**config.mk**
```make
export PLATFORM = asap7
export DESIGN_NAME = vga_out_stage_flat
export DESIGN_NICKNAME = d
export VERILOG_FILES = /design/src/rtl/vga_out_stage_if.sv /design/src/rtl/vga_out_stage.sv /design/src/flat_wrapper.sv
export SDC_FILE = /design/constraint.sdc
export NUM_CORES = 1
export LEC_CHECK = 0
export ABC_AREA = 0
export BUFFER_PORTS_ARGS = -buffer_cell BUFx2_ASAP7_75t_R
export CORE_MARGIN = 1.2
export CORE_UTILIZATION = 29
export CORNER = BC
export CTS_BUF_LIST = BUFx2_ASAP7_75t_R BUFx4_ASAP7_75t_R BUFx8_ASAP7_75t_R
export DETAILED_ROUTE_END_ITERATION = 10
export PLACE_DENSITY_LB_ADDON = 0.3
export SETUP_SLACK_MARGIN = 15.0
export SLEW_MARGIN = 25
export SYNTH_ARGS = -nofsm -noshare
export SYNTH_HDL_FRONTEND = slang
export SYNTH_SLANG_ARGS = --single-unit
```
**constraint.sdc**
```tcl
# times in ps, capacitances in fF
create_clock -name clk -period 190 [get_ports clk]
set_clock_uncertainty 5 [all_clocks]
set_input_delay 38 -clock clk [delete_from_list [all_inputs] [get_ports clk]]
set_output_delay 38 -clock clk [all_outputs]
set_load 10 [all_outputs]
```
**src/rtl/vga_out_stage_if.sv**
```systemverilog
// vga_out_stage_if: colour-in / coordinate-out / pin-out bundle of the VGA output stage.
interface vga_out_stage_if;
    logic       red_in, green_in, blue_in;
    logic [9:0] pix_x, pix_y;
    logic       pix_valid, frame_start;
    logic       hsync, vsync, vga_r, vga_g, vga_b;
    modport master (
        input  red_in, green_in, blue_in,
        output pix_x, pix_y, pix_valid, frame_start, hsync, vsync, vga_r, vga_g, vga_b
    );
    modport slave (
        output red_in, green_in, blue_in,
        input  pix_x, pix_y, pix_valid, frame_start, hsync, vsync, vga_r, vga_g, vga_b
    );
endinterface

```
**src/rtl/vga_out_stage.sv**
```systemverilog
// vga_out_stage: 640x480 raster timing plus registered sync/colour pins, one pixel behind the published coordinate.
module vga_out_stage #(
    parameter int H_ACTIVE = 640,
    parameter int H_FP     = 16,
    parameter int H_SYNC   = 96,
    parameter int H_BP     = 48,
    parameter int V_ACTIVE = 480,
    parameter int V_FP     = 10,
    parameter int V_SYNC   = 2,
    parameter int V_BP     = 33,
    parameter int CLK_DIV  = 2
) (
    input logic clk,
    input logic rst,
    vga_out_stage_if.master vif
);
    localparam int H_TOTAL = H_ACTIVE + H_FP + H_SYNC + H_BP;
    localparam int V_TOTAL = V_ACTIVE + V_FP + V_SYNC + V_BP;
    localparam int DW      = CLK_DIV > 1 ? $clog2(CLK_DIV) : 1;
    logic [DW-1:0] div;
    logic [9:0]    h_cnt, v_cnt;
    logic          pix_ce, h_last, v_last, active, h_sync_on, v_sync_on;
    assign pix_ce    = div == DW'(CLK_DIV - 1);
    assign h_last    = h_cnt == 10'(H_TOTAL - 1);
    assign v_last    = v_cnt == 10'(V_TOTAL - 1);
    assign active    = (h_cnt < 10'(H_ACTIVE)) && (v_cnt < 10'(V_ACTIVE));
    assign h_sync_on = (h_cnt >= 10'(H_ACTIVE + H_FP)) && (h_cnt < 10'(H_ACTIVE + H_FP + H_SYNC));
    assign v_sync_on = (v_cnt >= 10'(V_ACTIVE + V_FP)) && (v_cnt < 10'(V_ACTIVE + V_FP + V_SYNC));
    assign vif.pix_x       = h_cnt;
    assign vif.pix_y       = v_cnt;
    assign vif.pix_valid   = active;
    assign vif.frame_start = pix_ce && h_cnt == 10'd0 && v_cnt == 10'd0;
    always_ff @(posedge clk or posedge rst) begin
        if (rst) begin
            div       <= '0;
            h_cnt     <= '0;
            v_cnt     <= '0;
            vif.hsync <= 1'b1;
            vif.vsync <= 1'b1;
            vif.vga_r <= 1'b0;
            vif.vga_g <= 1'b0;
            vif.vga_b <= 1'b0;
        end else begin
            div <= pix_ce ? '0 : div + 1'b1;
            // pins latch the pixel the counters point at, so they trail the coordinate by one pixel
            if (pix_ce) begin
                h_cnt     <= h_last ? '0 : h_cnt + 10'd1;
                v_cnt     <= h_last ? (v_last ? '0 : v_cnt + 10'd1) : v_cnt;
                vif.hsync <= ~h_sync_on;
                vif.vsync <= ~v_sync_on;
                vif.vga_r <= active & vif.red_in;
                vif.vga_g <= active & vif.green_in;
                vif.vga_b <= active & vif.blue_in;
            end
        end
    end
endmodule
```
**src/flat_wrapper.sv**
```systemverilog
// flat-port wrapper written by rule: the top's interface ports become plain ports
module vga_out_stage_flat 
#(
    parameter int H_ACTIVE = 640,
    parameter int H_FP     = 16,
    parameter int H_SYNC   = 96,
    parameter int H_BP     = 48,
    parameter int V_ACTIVE = 480,
    parameter int V_FP     = 10,
    parameter int V_SYNC   = 2,
    parameter int V_BP     = 33,
    parameter int CLK_DIV  = 2
)
  (clk, rst, vif_red_in, vif_green_in, vif_blue_in, vif_pix_x, vif_pix_y, vif_pix_valid, vif_frame_start, vif_hsync, vif_vsync, vif_vga_r, vif_vga_g, vif_vga_b);
  vga_out_stage_if vif_i ();
  input logic clk;
  input logic rst;
  input wire logic [$bits(vif_i.red_in)-1:0] vif_red_in;
  input wire logic [$bits(vif_i.green_in)-1:0] vif_green_in;
  input wire logic [$bits(vif_i.blue_in)-1:0] vif_blue_in;
  output wire logic [$bits(vif_i.pix_x)-1:0] vif_pix_x;
  output wire logic [$bits(vif_i.pix_y)-1:0] vif_pix_y;
  output wire logic [$bits(vif_i.pix_valid)-1:0] vif_pix_valid;
  output wire logic [$bits(vif_i.frame_start)-1:0] vif_frame_start;
  output wire logic [$bits(vif_i.hsync)-1:0] vif_hsync;
  output wire logic [$bits(vif_i.vsync)-1:0] vif_vsync;
  output wire logic [$bits(vif_i.vga_r)-1:0] vif_vga_r;
  output wire logic [$bits(vif_i.vga_g)-1:0] vif_vga_g;
  output wire logic [$bits(vif_i.vga_b)-1:0] vif_vga_b;
  assign vif_i.red_in = vif_red_in;
  assign vif_i.green_in = vif_green_in;
  assign vif_i.blue_in = vif_blue_in;
  assign vif_pix_x = vif_i.pix_x;
  assign vif_pix_y = vif_i.pix_y;
  assign vif_pix_valid = vif_i.pix_valid;
  assign vif_frame_start = vif_i.frame_start;
  assign vif_hsync = vif_i.hsync;
  assign vif_vsync = vif_i.vsync;
  assign vif_vga_r = vif_i.vga_r;
  assign vif_vga_g = vif_i.vga_g;
  assign vif_vga_b = vif_i.vga_b;
  vga_out_stage #(.H_ACTIVE(H_ACTIVE), .H_FP(H_FP), .H_SYNC(H_SYNC), .H_BP(H_BP), .V_ACTIVE(V_ACTIVE), .V_FP(V_FP), .V_SYNC(V_SYNC), .V_BP(V_BP), .CLK_DIV(CLK_DIV)) u_core (.clk(clk), .rst(rst), .vif(vif_i));
endmodule
```
---- Word level (Yosys, flattened, before mapping) ----
Cells that the tools add are included.
operators by class
  eq/ne operators ......................... 2
  divide/modulo/power cells ............... 0
  muxes and demuxes ....................... 3
  magnitude comparators ................... 6
  bitwise operators ....................... 5
  multipliers ............................. 0
  add/subtract/negate cells ............... 3
  reductions and logical operators ........ 8
  shifts and indexed selects .............. 0
operators by type and width
  operator               count
  $add 10x1->10 const B  2
  $eq 10x10->1 const B   2
  $logic_not 10->1       2
  $lt 10x10->1 const B   2
  $lt 10x9->1 const B    2
  $mux 10                2
  $ge 10x10->1 const B   1
  $ge 10x9->1 const B    1
  $logic_and 1x1->1      5
  $and 1x1->1            3
  $not 1->1              2
  $reduce_and 2->1       1
  $add 1x1->1 const B    1
  $mux 1                 1
word-level totals
  output and inout bits ................... 27
  word-level logic and storage cells ...... 35
  RAM bits ................................ 0
  memories ................................ 0
  ROM bits ................................ 0
  register bits ........................... 26
  input bits .............................. 5
  latch bits .............................. 0

---- Logic depth before layout (Yosys ltp) ----
Gate-level depths: netlist (run 1).
  word-level depth ........................ 3
  gate-level depth with buffers ........... 6
  mapped depth without buffers ............ 4

---- Worst setup path after synthesis (run 1) ----
Ideal clock, no wire load.
  path type ............................... reg2out
  start point ............................. register u_core.v_cnt[6], in the netlist u_core.vif.pix_y[6]
  end point ............................... output port vif_frame_start
  cell stages (with the launch flop) ...... 5
  data required time ...................... 147.0 ps
  data arrival time ....................... 149.0 ps
  path buffers ............................ 1
  setup slack ............................. -2.0 ps
  path through ............................ DFFASRHQNx1 BUFx2 AND4x1 AND4x1 AND3x1
on the way
  word-level cells in the longest chain between the ends .. 2
RTL lines
  what                    line                 text
  start, declared         vga_out_stage.sv:21  logic [9:0] h_cnt, v_cnt;
  start signal, assigned  vga_out_stage.sv:48  v_cnt <= h_last ? (v_last ? '0 : v_cnt + 10'd1) : v_cnt;
  $logic_not 10->1        vga_out_stage.sv:32  assign vif.frame_start = pix_ce && h_cnt == 10'd0 && v_cnt == 10'd0;
  $logic_and 1x1->1       vga_out_stage.sv:32
  end, declared           flat_wrapper.sv:24   output wire logic [$bits(vif_i.frame_start)-1:0] vif_frame_start;
No other way between the ends.

---- Worst setup path in the final report (run 1) ----
Ends and elaborated chain as after synthesis.

==> results_dict.tcl, run 1 <==
set metrics [dict create \
    outcome "finished with violations" \
    violations "negative setup slack" \
    synth_fa_ha_area_frac 0 \
    clkPwrFrac 0.418 \
    fillers 354 \
    fin_crit_ps 217 \
    dp_hpwl_um 348 \
    hold_viol_final 0 \
    max_freq_mhz 4600 \
    clk_pin_slew_ps 33 \
    worst_slew_pin_slew_ps 93.8 \
    maxCapViolCount 0 \
    yosysWarningCount 1 \
    yosys-top-cells-area "DFFASRHQNx1 (48%), INVx1 (6.0%), XNOR2x2 (4.7%)" \
    ys_ff_latch 26 \
    use_m3 0.110 \
    synthXorXnorAreaFrac 0.0973 \
    synthSimpleGateAreaFrac 0.235 \
    fin_ws_ps -27.2 \
    start_kind "flop" \
    ff2ff_path_depth 7 \
    syn_area_sq_um 20.5 \
    postLayoutCellArea_sq_um 35.7 \
    p_int_w 0.000181 \
    drive_gt1_frac 0.566 \
    area_growth_pct 73.9 \
    rows 30 \
    leakage_nw 30.4 \
    placed_cell_area_sq_um 27.5 \
    rsz0062_at_grt "true" \
    hold_class "in2reg" \
    globalRouteTotalUtil 0.0524 \
    tns_ps -93.0 \
    synthFlopType "DFFASRHQNx1" \
    die_area_sq_um 117 \
    p_per_area_nw_per_um2 7250 \
    setup_viol 11 \
    synth_commonest_cells "INVx1 (28), DFFASRHQNx1 (26), AND3x1 (10)" \
    initialDrtViolationCount 8 \
    synth_top_area_frac 0.480 \
    wl_per_cell_um 1.55 \
    cp.arrival_ps 174 \
    gr-usage-m2 0.111 \
    cts_tree "built" \
    die_h_um 10.8 \
    multiInputGateArea_sq_um 9.08 \
    grt.busiest_layer "M2" \
    synthCells 138 \
    final_nets 271 \
    ys_seq_area_frac 0.480 \
    yosys.area.top_type "DFFASRHQNx1" \
    slew_headroom 0.707 \
    netSwitchingFraction 0.303 \
    io_buffers 31 \
    coreArea_sq_um 67.8 \
    grt_max_degree 15 \
    grt_first_pass_wirelength_um 779 \
    drc 0 \
    vias 1783 \
    antenna_left 0 \
    synth_compound_area_frac 0.0973 \
    antenna_cells 0 \
    critPathKind "reg2out" \
    path_max_fanout 2 \
    use_m4 0.0145 \
    synth.most_common_cell "INVx1" \
    peakVddDrop_mv 2.56 \
    htree_levels 1 \
    syn-mean-instance-area_sq_um 0.149 \
    maxSlewViolCount 0 \
    yosysUniqueCellTypes 29 \
    route.m3.wl_um 252 \
    dr.pass1.iters 2 \
    numCtsBuffers 3 \
    grt_pass1_vias 1657 \
    vias_per_cell 5.49 \
    fp.dieW_um 10.8 \
    switchingPower_w 0.0000784 \
    cts_buffer_depth 2 \
    clk_latency_ps 37 \
    end_kind "output port" \
    place_ws_ps 1.84 \
    total_power_w 0.000259 \
    combPwrFrac 0.077 \
    start_util 0.303 \
    gr-total-overflow 0 \
    period_share 1.14 \
    wl_m4_um 44 \
    cp.required_ps 147 \
    io_pins 32 \
    cts.sinks 26 \
    gp_congestion 0.583 \
    p_seq_frac 0.505 \
    seqCellArea_sq_um 9.86 \
    drt-total-wl_um 503 \
    root_buffer "BUFx2" \
    synth-async-reset-ratio 1.00 \
    synth_comb_area_leader "simple AND/OR/NAND/NOR gates" \
    hold_depth 2 \
    wl_m2_um 187 \
]
==> metal layers <==
metal / part of all wire / vias to the layer above
M1: - / 680
M2: 0.37 / 995
M3: 0.50 / 88
M4: 0.087 / 20
M5: 0.036 / 0
M6: 0 / 0
M7: 0 / -
==> worst paths after layout <==
| path | start | endpoint | slack (ps) |
|---|---|---|---|
| min in group asynchronous | rst | u_core.vif.vga_g | 10 |
| max | u_core.vif.pix_y[6] | vif_frame_start | -27 |
| min | vif_red_in | u_core.vif.vga_r | 3 |
| max reg2reg | u_core.div | u_core.vif.pix_x[6] | -14 |
| min reg2reg | u_core.vif.vga_r | u_core.vif.vga_r | 43 |
| max in group asynchronous | rst | u_core.vif.pix_y[7] | 115 |
==> layout make-up <==
class,instances,area share
repair buffers,103,0.325
flip-flops and latches,26,0.276
multi-input cells,78,0.254
inverters,28,0.0523
well taps,60,0.0490
tie cells,26,0.0318
clock buffers,4,0.0110
==> flip-flops by register name, summed over array words and instances (netlist names) <==
| register | cells |
|---|---|
| u_core.div | 1 |
| u_core.vif.vga_b | 1 |
| u_core.vif.vsync | 1 |
| u_core.vif.vga_g | 1 |
| u_core.vif.hsync | 1 |
| u_core.vif.vga_r | 1 |
| u_core.vif.pix_y | 10 |
| u_core.vif.pix_x | 10 |
==> critical path: stages, from the launching register on <==
cell and delay, ps:
DFFASRHQNx1 48, AND4x1 27, AND4x1 22, AND3x2 22, BUFx6f 17
==> timing repair <==
| action | 4_1_cts | 5_1_grt |
|---|---|---|
| setup buffers | 31 | 14 |
| cloned | 1 | 0 |
| gates resized for setup | 119 | 23 |
| setup endpoints to repair | 31 | 38 |
| pin swaps | 20 | 17 |
| hold endpoints to repair | 0 | 0 |
| hold buffers | 0 | 0 |
==> cells by family after synthesis <==
| family | Yosys count |
|---|---|
| and+or+nand+nor | 48 |
| buffers and inverters | 34 |
| DFF | 26 |
| AOI/OAI and AO/OA | 17 |
| xor gates and xnor gates | 12 |
| other | 1 |
==> power groups by stage <==
| stage | logic [W] | registers [W] | clock network (W) |
|---|---|---|---|
| global placement | 0.0000198 | 0.000135 | 0 |
| detailed placement | 0.0000198 | 0.000135 | 0 |
| global route | 0.0000213 | 0.000131 | 0.000116 |
| floorplan | 0.0000142 | 0.000135 | 0 |
| CTS | 0.0000199 | 0.000131 | 0.000110 |
| finish | 0.0000198 | 0.000131 | 0.000108 |
==> layout by cell type, fill, tap and decap left out, types with 3 or more instances in the layout <==
cell type / netlist / routed
BUFx3: 0 / 58
TIEHIx1: 1 / 26
INVx1: 28 / 9
DFFASRHQNx1: 26 / 26
INVx4: 0 / 6
OR3x1: 8 / 8
OR5x1: 4 / 4
OR4x1: 5 / 5
OAI21x1: 5 / 5
BUFx6f: 2 / 28
AND4x1: 4 / 4
AO22x1: 3 / 3
XNOR2x2: 6 / 6
INVx3: 0 / 10
AND2x2: 6 / 6
AO21x1: 3 / 3
BUFx12f: 0 / 6
AND3x1: 10 / 8
XNOR2x1: 5 / 5
BUFx2: 4 / 12
==> metrics by stage <==
stage          utilization  hold WS (ps)  cells
3_5_place_dp         0.405          42.8    275
3_3_place_gp         0.405          42.5    275
6_report             0.527          3.28    325
5_1_grt              0.527         0.849    325
2_1_floorplan            -          29.3    163
4_1_cts              0.493          2.86    311
Note: power is estimated with default switching activity, not from simulation.
==> run 2: changes to the inputs <==
ABC_AREA = 1   (was 0)
CTS_BUF_LIST = BUFx16f_ASAP7_75t_R   (was BUFx2_ASAP7_75t_R BUFx4_ASAP7_75t_R BUFx8_ASAP7_75t_R)
==> results_dict.tcl, run 2 <==
set metrics [dict create \
    outcome "finished with violations" \
    violations "negative setup slack" \
    dp_hpwl_um 416 \
    antenna_left 0 \
    wl_per_cell_um 1.54 \
    initialDrtViolationCount 53 \
    dr.pass1.iters 3 \
    hold_viol_final 0 \
    synth.most_common_cell "INVx1" \
    p_per_area_nw_per_um2 9680 \
    syn_area_sq_um 25.3 \
    io_buffers 31 \
    route.m3.wl_um 271 \
    ff2ff_path_depth 7 \
    leakage_nw 29.3 \
    gr-total-overflow 0 \
    rsz0062_at_grt "true" \
    synthFlopType "DFFASRHQNx1" \
    slew_headroom 0.744 \
    final_cell_mix "BUFx3 (53), DFFASRHQNx1 (26), TIEHIx1 (26)" \
    grt_pass1_vias 1842 \
    root_buffer "BUFx16f" \
    critPathKind "reg2out" \
    yosysWarningCount 1 \
    vias_per_cell 5.29 \
    drt-total-wl_um 565 \
    final_util 0.460 \
    synthCells 186 \
    drc 0 \
    numCtsBuffers 3 \
    start_kind "flop" \
    die_h_um 11.7 \
    antenna_cells 0 \
    top_layer_used "M5" \
    fp.dieW_um 11.7 \
    fin_crit_ps 203 \
    fin_ws_ps -13.2 \
    start_util 0.297 \
    rows 34 \
    maxCapViolCount 0 \
    vias 1946 \
    grt_first_pass_wirelength_um 903 \
    globalRouteTotalUtil 0.0513 \
    coreArea_sq_um 85.3 \
    placed_cell_area_sq_um 32.3 \
    syn-mean-instance-area_sq_um 0.136 \
    cp.required_ps 147 \
    ys_ff_latch 26 \
    ys_seq_area_frac 0.389 \
    drive_gt1_frac 0.517 \
    yosysUniqueCellTypes 31 \
    fillers 457 \
    htree_levels 1 \
    yosys.area.top_type "DFFASRHQNx1" \
    hold_class "in2async" \
    cp.arrival_ps 160 \
    io_pins 32 \
    clk_pin_slew_ps 11 \
    die_area_sq_um 138 \
    layout.cells.most_common "BUFx3" \
    rr_endpoint "u_core.vif.pix_x[8]" \
    area_growth_pct 54.9 \
    wl_m4_um 48 \
    peakVddDrop_mv 4.61 \
    end_kind "output port" \
    r2r_slack_ps 14 \
    synth_top_area_frac 0.389 \
    worst_slew_pin_slew_ps 82.0 \
    cts_hold_buf 0 \
    max_freq_mhz 4920 \
    postLayoutCellArea_sq_um 39.2 \
    cts_buffer_depth 2 \
    yosys-top-cells-area "DFFASRHQNx1 (39%), NOR2x1 (8.6%), NAND2x1 (6.9%)" \
    gp_congestion 0.539 \
    cts.sinks 26 \
    path_max_fanout 4 \
    maxSlewViolCount 0 \
    period_share 1.07 \
    clk_latency_ps 30 \
    final_nets 306 \
    synth_commonest_cells "INVx1 (28), DFFASRHQNx1 (26), NOR2x1 (25)" \
    synth-async-reset-ratio 1.00 \
    worstReg2RegStart "u_core.vif.pix_x[2]" \
    grt_max_degree 15 \
    wl_m2_um 230 \
    setup_viol 2 \
    cts_tree "built" \
]
run 2: what timing repair did:
| action | in CTS | in global routing |
|---|---|---|
| pin swaps | 8 | 9 |
| gates cloned | 1 | 0 |
| gates resized for setup | 54 | 28 |
| setup buffers | 23 | 11 |
| setup endpoints to repair | 19 | 21 |
| endpoints found under the hold margin | 0 | 0 |
run 2: cell type report:
type                       instances  area [sq um]  share of cell area
clock buffer                       3         0.962              0.0245
clock inverter                     1        0.0583             0.00149
inverter                          35          2.01              0.0513
multi-input combinational        119          13.7               0.350
sequential                        26          9.86               0.251
tap                               68          1.98              0.0505
tie                               26          1.14              0.0290
timing repair buffer              90          9.49               0.242
run 2: where the power goes:
part	internal, W	switching (W)	leakage (nW)
registers	0.000132	0.000000960	2.81
clock network	0.000146	0.0000795	1.01
logic	0.00000564	0.0000156	25.4
run 2: how the worst max path moves through the flow:
stage	to	startpoint	slack, ps
5_1_grt	vif_pix_valid	u_core.vif.pix_y[6]	-18
6_report	vif_pix_valid	u_core.vif.pix_x[8]	-13
3_3_place_gp	vif_pix_valid	u_core.vif.pix_x[9]	7
3_5_place_dp	vif_pix_valid	u_core.vif.pix_x[9]	7
2_1_floorplan	vif_frame_start	u_core.vif.pix_x[5]	6
4_1_cts	vif_pix_valid	u_core.vif.pix_x[9]	-14
run 2: worst max-delay path, stage by stage, from the launching register on:
cell	delay, ps
DFFASRHQNx1	56
AND3x4	31
INVx2	6
AND3x4	20
BUFx12f	15
run 2: routing by layer:
metal,vias up,track usage
M4,15,0.0175
M7,-,0
M3,71,0.0998
M6,0,0
M1,771,-
M2,1089,0.119
M5,0,0.0141
run 2: kinds of logic (layout without fill, tap and decap cells):
family | count (synthesis) | after routing | synth area share
and+or+nand+nor | 83 | 84 | 0.346
other | 1 | 26 | 0.00173
buffers and inverters | 41 | 129 | 0.0972
AOI/OAI and AO/OA | 28 | 28 | 0.121
DFF | 26 | 26 | 0.389
xor gates and xnor gates | 7 | 7 | 0.0443
run 2: metrics by stage:
stage / power, W / hold slack [ps] / setup WS (ps) / TNS, ps / instances
4_1_cts: 0.000381 / 20.5 / -13.5 / -24.9 / 357
3_3_place_gp: 0.000157 / 35.9 / 6.92 / 0 / 329
6_report: 0.000380 / 20.8 / -13.2 / -20.2 / 368
2_1_floorplan: 0.000151 / 25.7 / 6.06 / 0 / 211
3_5_place_dp: 0.000157 / 35.7 / 7.19 / 0 / 329
5_1_grt: 0.000388 / 22.2 / -17.7 / -31.2 / 368
==> run 3: changes to the inputs <==
CORE_ASPECT_RATIO = 0.5   (was unset)
==> results_dict.tcl, run 3 (synthesized netlist as in run 2, its figures left out) <==
set metrics [dict create \
    final_cell_mix "BUFx3 (53), DFFASRHQNx1 (26), TIEHIx1 (26)" \
    maxSlewViolCount 0 \
    rows 23 \
    grt_max_degree 14 \
    leakage_nw 26.8 \
    maxCapViolCount 0 \
    fin_ws_ps -10.7 \
    slowest_stage "DFFASRHQNx1" \
    initialDrtViolationCount 33 \
    vias_per_cell 5.59 \
    globalRouteTotalUtil 0.0470 \
    antenna_left 0 \
    htree_levels 1 \
    startpoint "u_core.vif.pix_x[7]" \
    r2r_slack_ps 17 \
    p_per_area_nw_per_um2 10000 \
    drive_gt1_frac 0.507 \
    rr_endpoint "u_core.vif.pix_x[8]" \
    io_buffers 31 \
    clk_pin_slew_ps 11 \
    worstReg2RegStart "u_core.vif.pix_x[0]" \
    layout.cells.most_common "BUFx3" \
    cts.sinks 26 \
    period_share 1.06 \
    cp.required_ps 147 \
    start_util 0.310 \
    wl_per_cell_um 1.55 \
    die_h_um 9.01 \
    rsz0062_at_grt "true" \
    slew_headroom 0.781 \
    whs_ps 17.3 \
    crit_chain "AND2x2 -> AND3x1 -> NAND2x1 -> NOR3x2 -> BUFx6f" \
    cts_tree "built" \
    peakVddDrop_mv 5.79 \
    gp_congestion 0.506 \
    gr-total-overflow 0 \
    ff2ff_path_depth 7 \
    area_growth_pct 46.9 \
    final_nets 301 \
    grt_first_pass_wirelength_um 835 \
    critPathKind "reg2out" \
    fin_crit_ps 201 \
    cts_hold_buf 0 \
    dp_hpwl_um 413 \
    setup_viol 2 \
    cp.arrival_ps 158 \
    cts_buffer_depth 2 \
    grt_pass1_vias 1768 \
    dr.pass1.iters 2 \
    outcome "finished with violations" \
    io_pins 32 \
    drt-total-wl_um 528 \
    vias 1901 \
    fillers 408 \
    coreArea_sq_um 81.8 \
    die_area_sq_um 141 \
    root_buffer "BUFx16f" \
    slowest_delay_ps 45 \
    total_power_w 0.000374 \
    max_freq_mhz 4980 \
    hold_viol_final 0 \
    hold_class "in2async" \
    end_kind "output port" \
    start_kind "flop" \
    violations "negative setup slack" \
    antenna_cells 0 \
    drc 0 \
    worst_slew_pin_slew_ps 69.9 \
    numCtsBuffers 3 \
    fp.dieW_um 15.6 \
    path_max_fanout 3 \
    clk_latency_ps 31 \
]
-- run 3: cell types whose count changed in the layout (fill, tap and decap cells not counted), sizes merged --
cell  before  now
NOR3       6    5
INV       36   35
BUF       93   89
-- run 3: worst max path at each step --
| stage | end | slack, ps | cells past startpoint |
|---|---|---|---|
| final | vif_frame_start | -11 | 5 |
| after global routing | vif_pix_valid | -15 | 6 |
| after CTS | vif_pix_valid | -14 | 5 |
| after detailed placement | vif_frame_start | 5 | 5 |
| after global placement | vif_frame_start | 7 | 5 |
| after floorplan | vif_frame_start | 6 | 3 |
-- run 3: final cells by class --
| cell class | count | area (sq um) | share of cell area |
|---|---|---|---|
| Clock buffer | 3 | 0.962 | 0.0259 |
| Inverter | 35 | 1.88 | 0.0505 |
| Multi-Input combinational cell | 118 | 13.7 | 0.367 |
| Sequential cell | 26 | 9.86 | 0.265 |
| Tap cell | 46 | 1.34 | 0.0360 |
| Tie cell | 26 | 1.14 | 0.0306 |
| Timing Repair Buffer | 86 | 8.37 | 0.225 |
-- run 3: metrics by stage --
| step | instances | worst slack, ps | area, sq um | TNS (ps) | utilization |
|---|---|---|---|---|---|
| after floorplan | 211 | 6.06 | 26.7 | 0 | - |
| after global placement | 306 | 6.82 | 31.6 | 0 | 0.386 |
| after detailed placement | 306 | 5.15 | 31.6 | 0 | 0.386 |
| after CTS | 328 | -14.3 | 35.2 | -26.2 | 0.431 |
| after global routing | 340 | -15.1 | 37.2 | -29.7 | 0.455 |
| final | 340 | -10.7 | 37.2 | -20.8 | 0.455 |
-- run 3: power by group --
part | internal [W] | switching (W)
logic | 0.00000563 | 0.0000154
clock network | 0.000145 | 0.0000752
registers | 0.000132 | 0.000000978
total | 0.000282 | 0.0000916
-- run 3: critical path: cells and delay by family (launching register included) --
| family | cells | cell delay, ps |
|---|---|---|
| AND/OR/NAND/NOR | 4 | 65 |
| flip-flops | 1 | 45 |
| buffers and inverters | 1 | 17 |
-- run 3: routing by layer --
layer  wire (um)  part of all wire  global-route usage
M2           215              0.41               0.103
M3           263              0.50              0.0984
M4            29             0.055              0.0125
M5            21             0.040              0.0139
M6             0                 0                   0
M7             0                 0                   0
-- run 3: timing repair --
| item | CTS | global route |
|---|---|---|
| setup endpoints to repair | 17 | 26 |
| resized for setup | 39 | 27 |
| pin swaps | 6 | 11 |
| setup buffers | 19 | 12 |
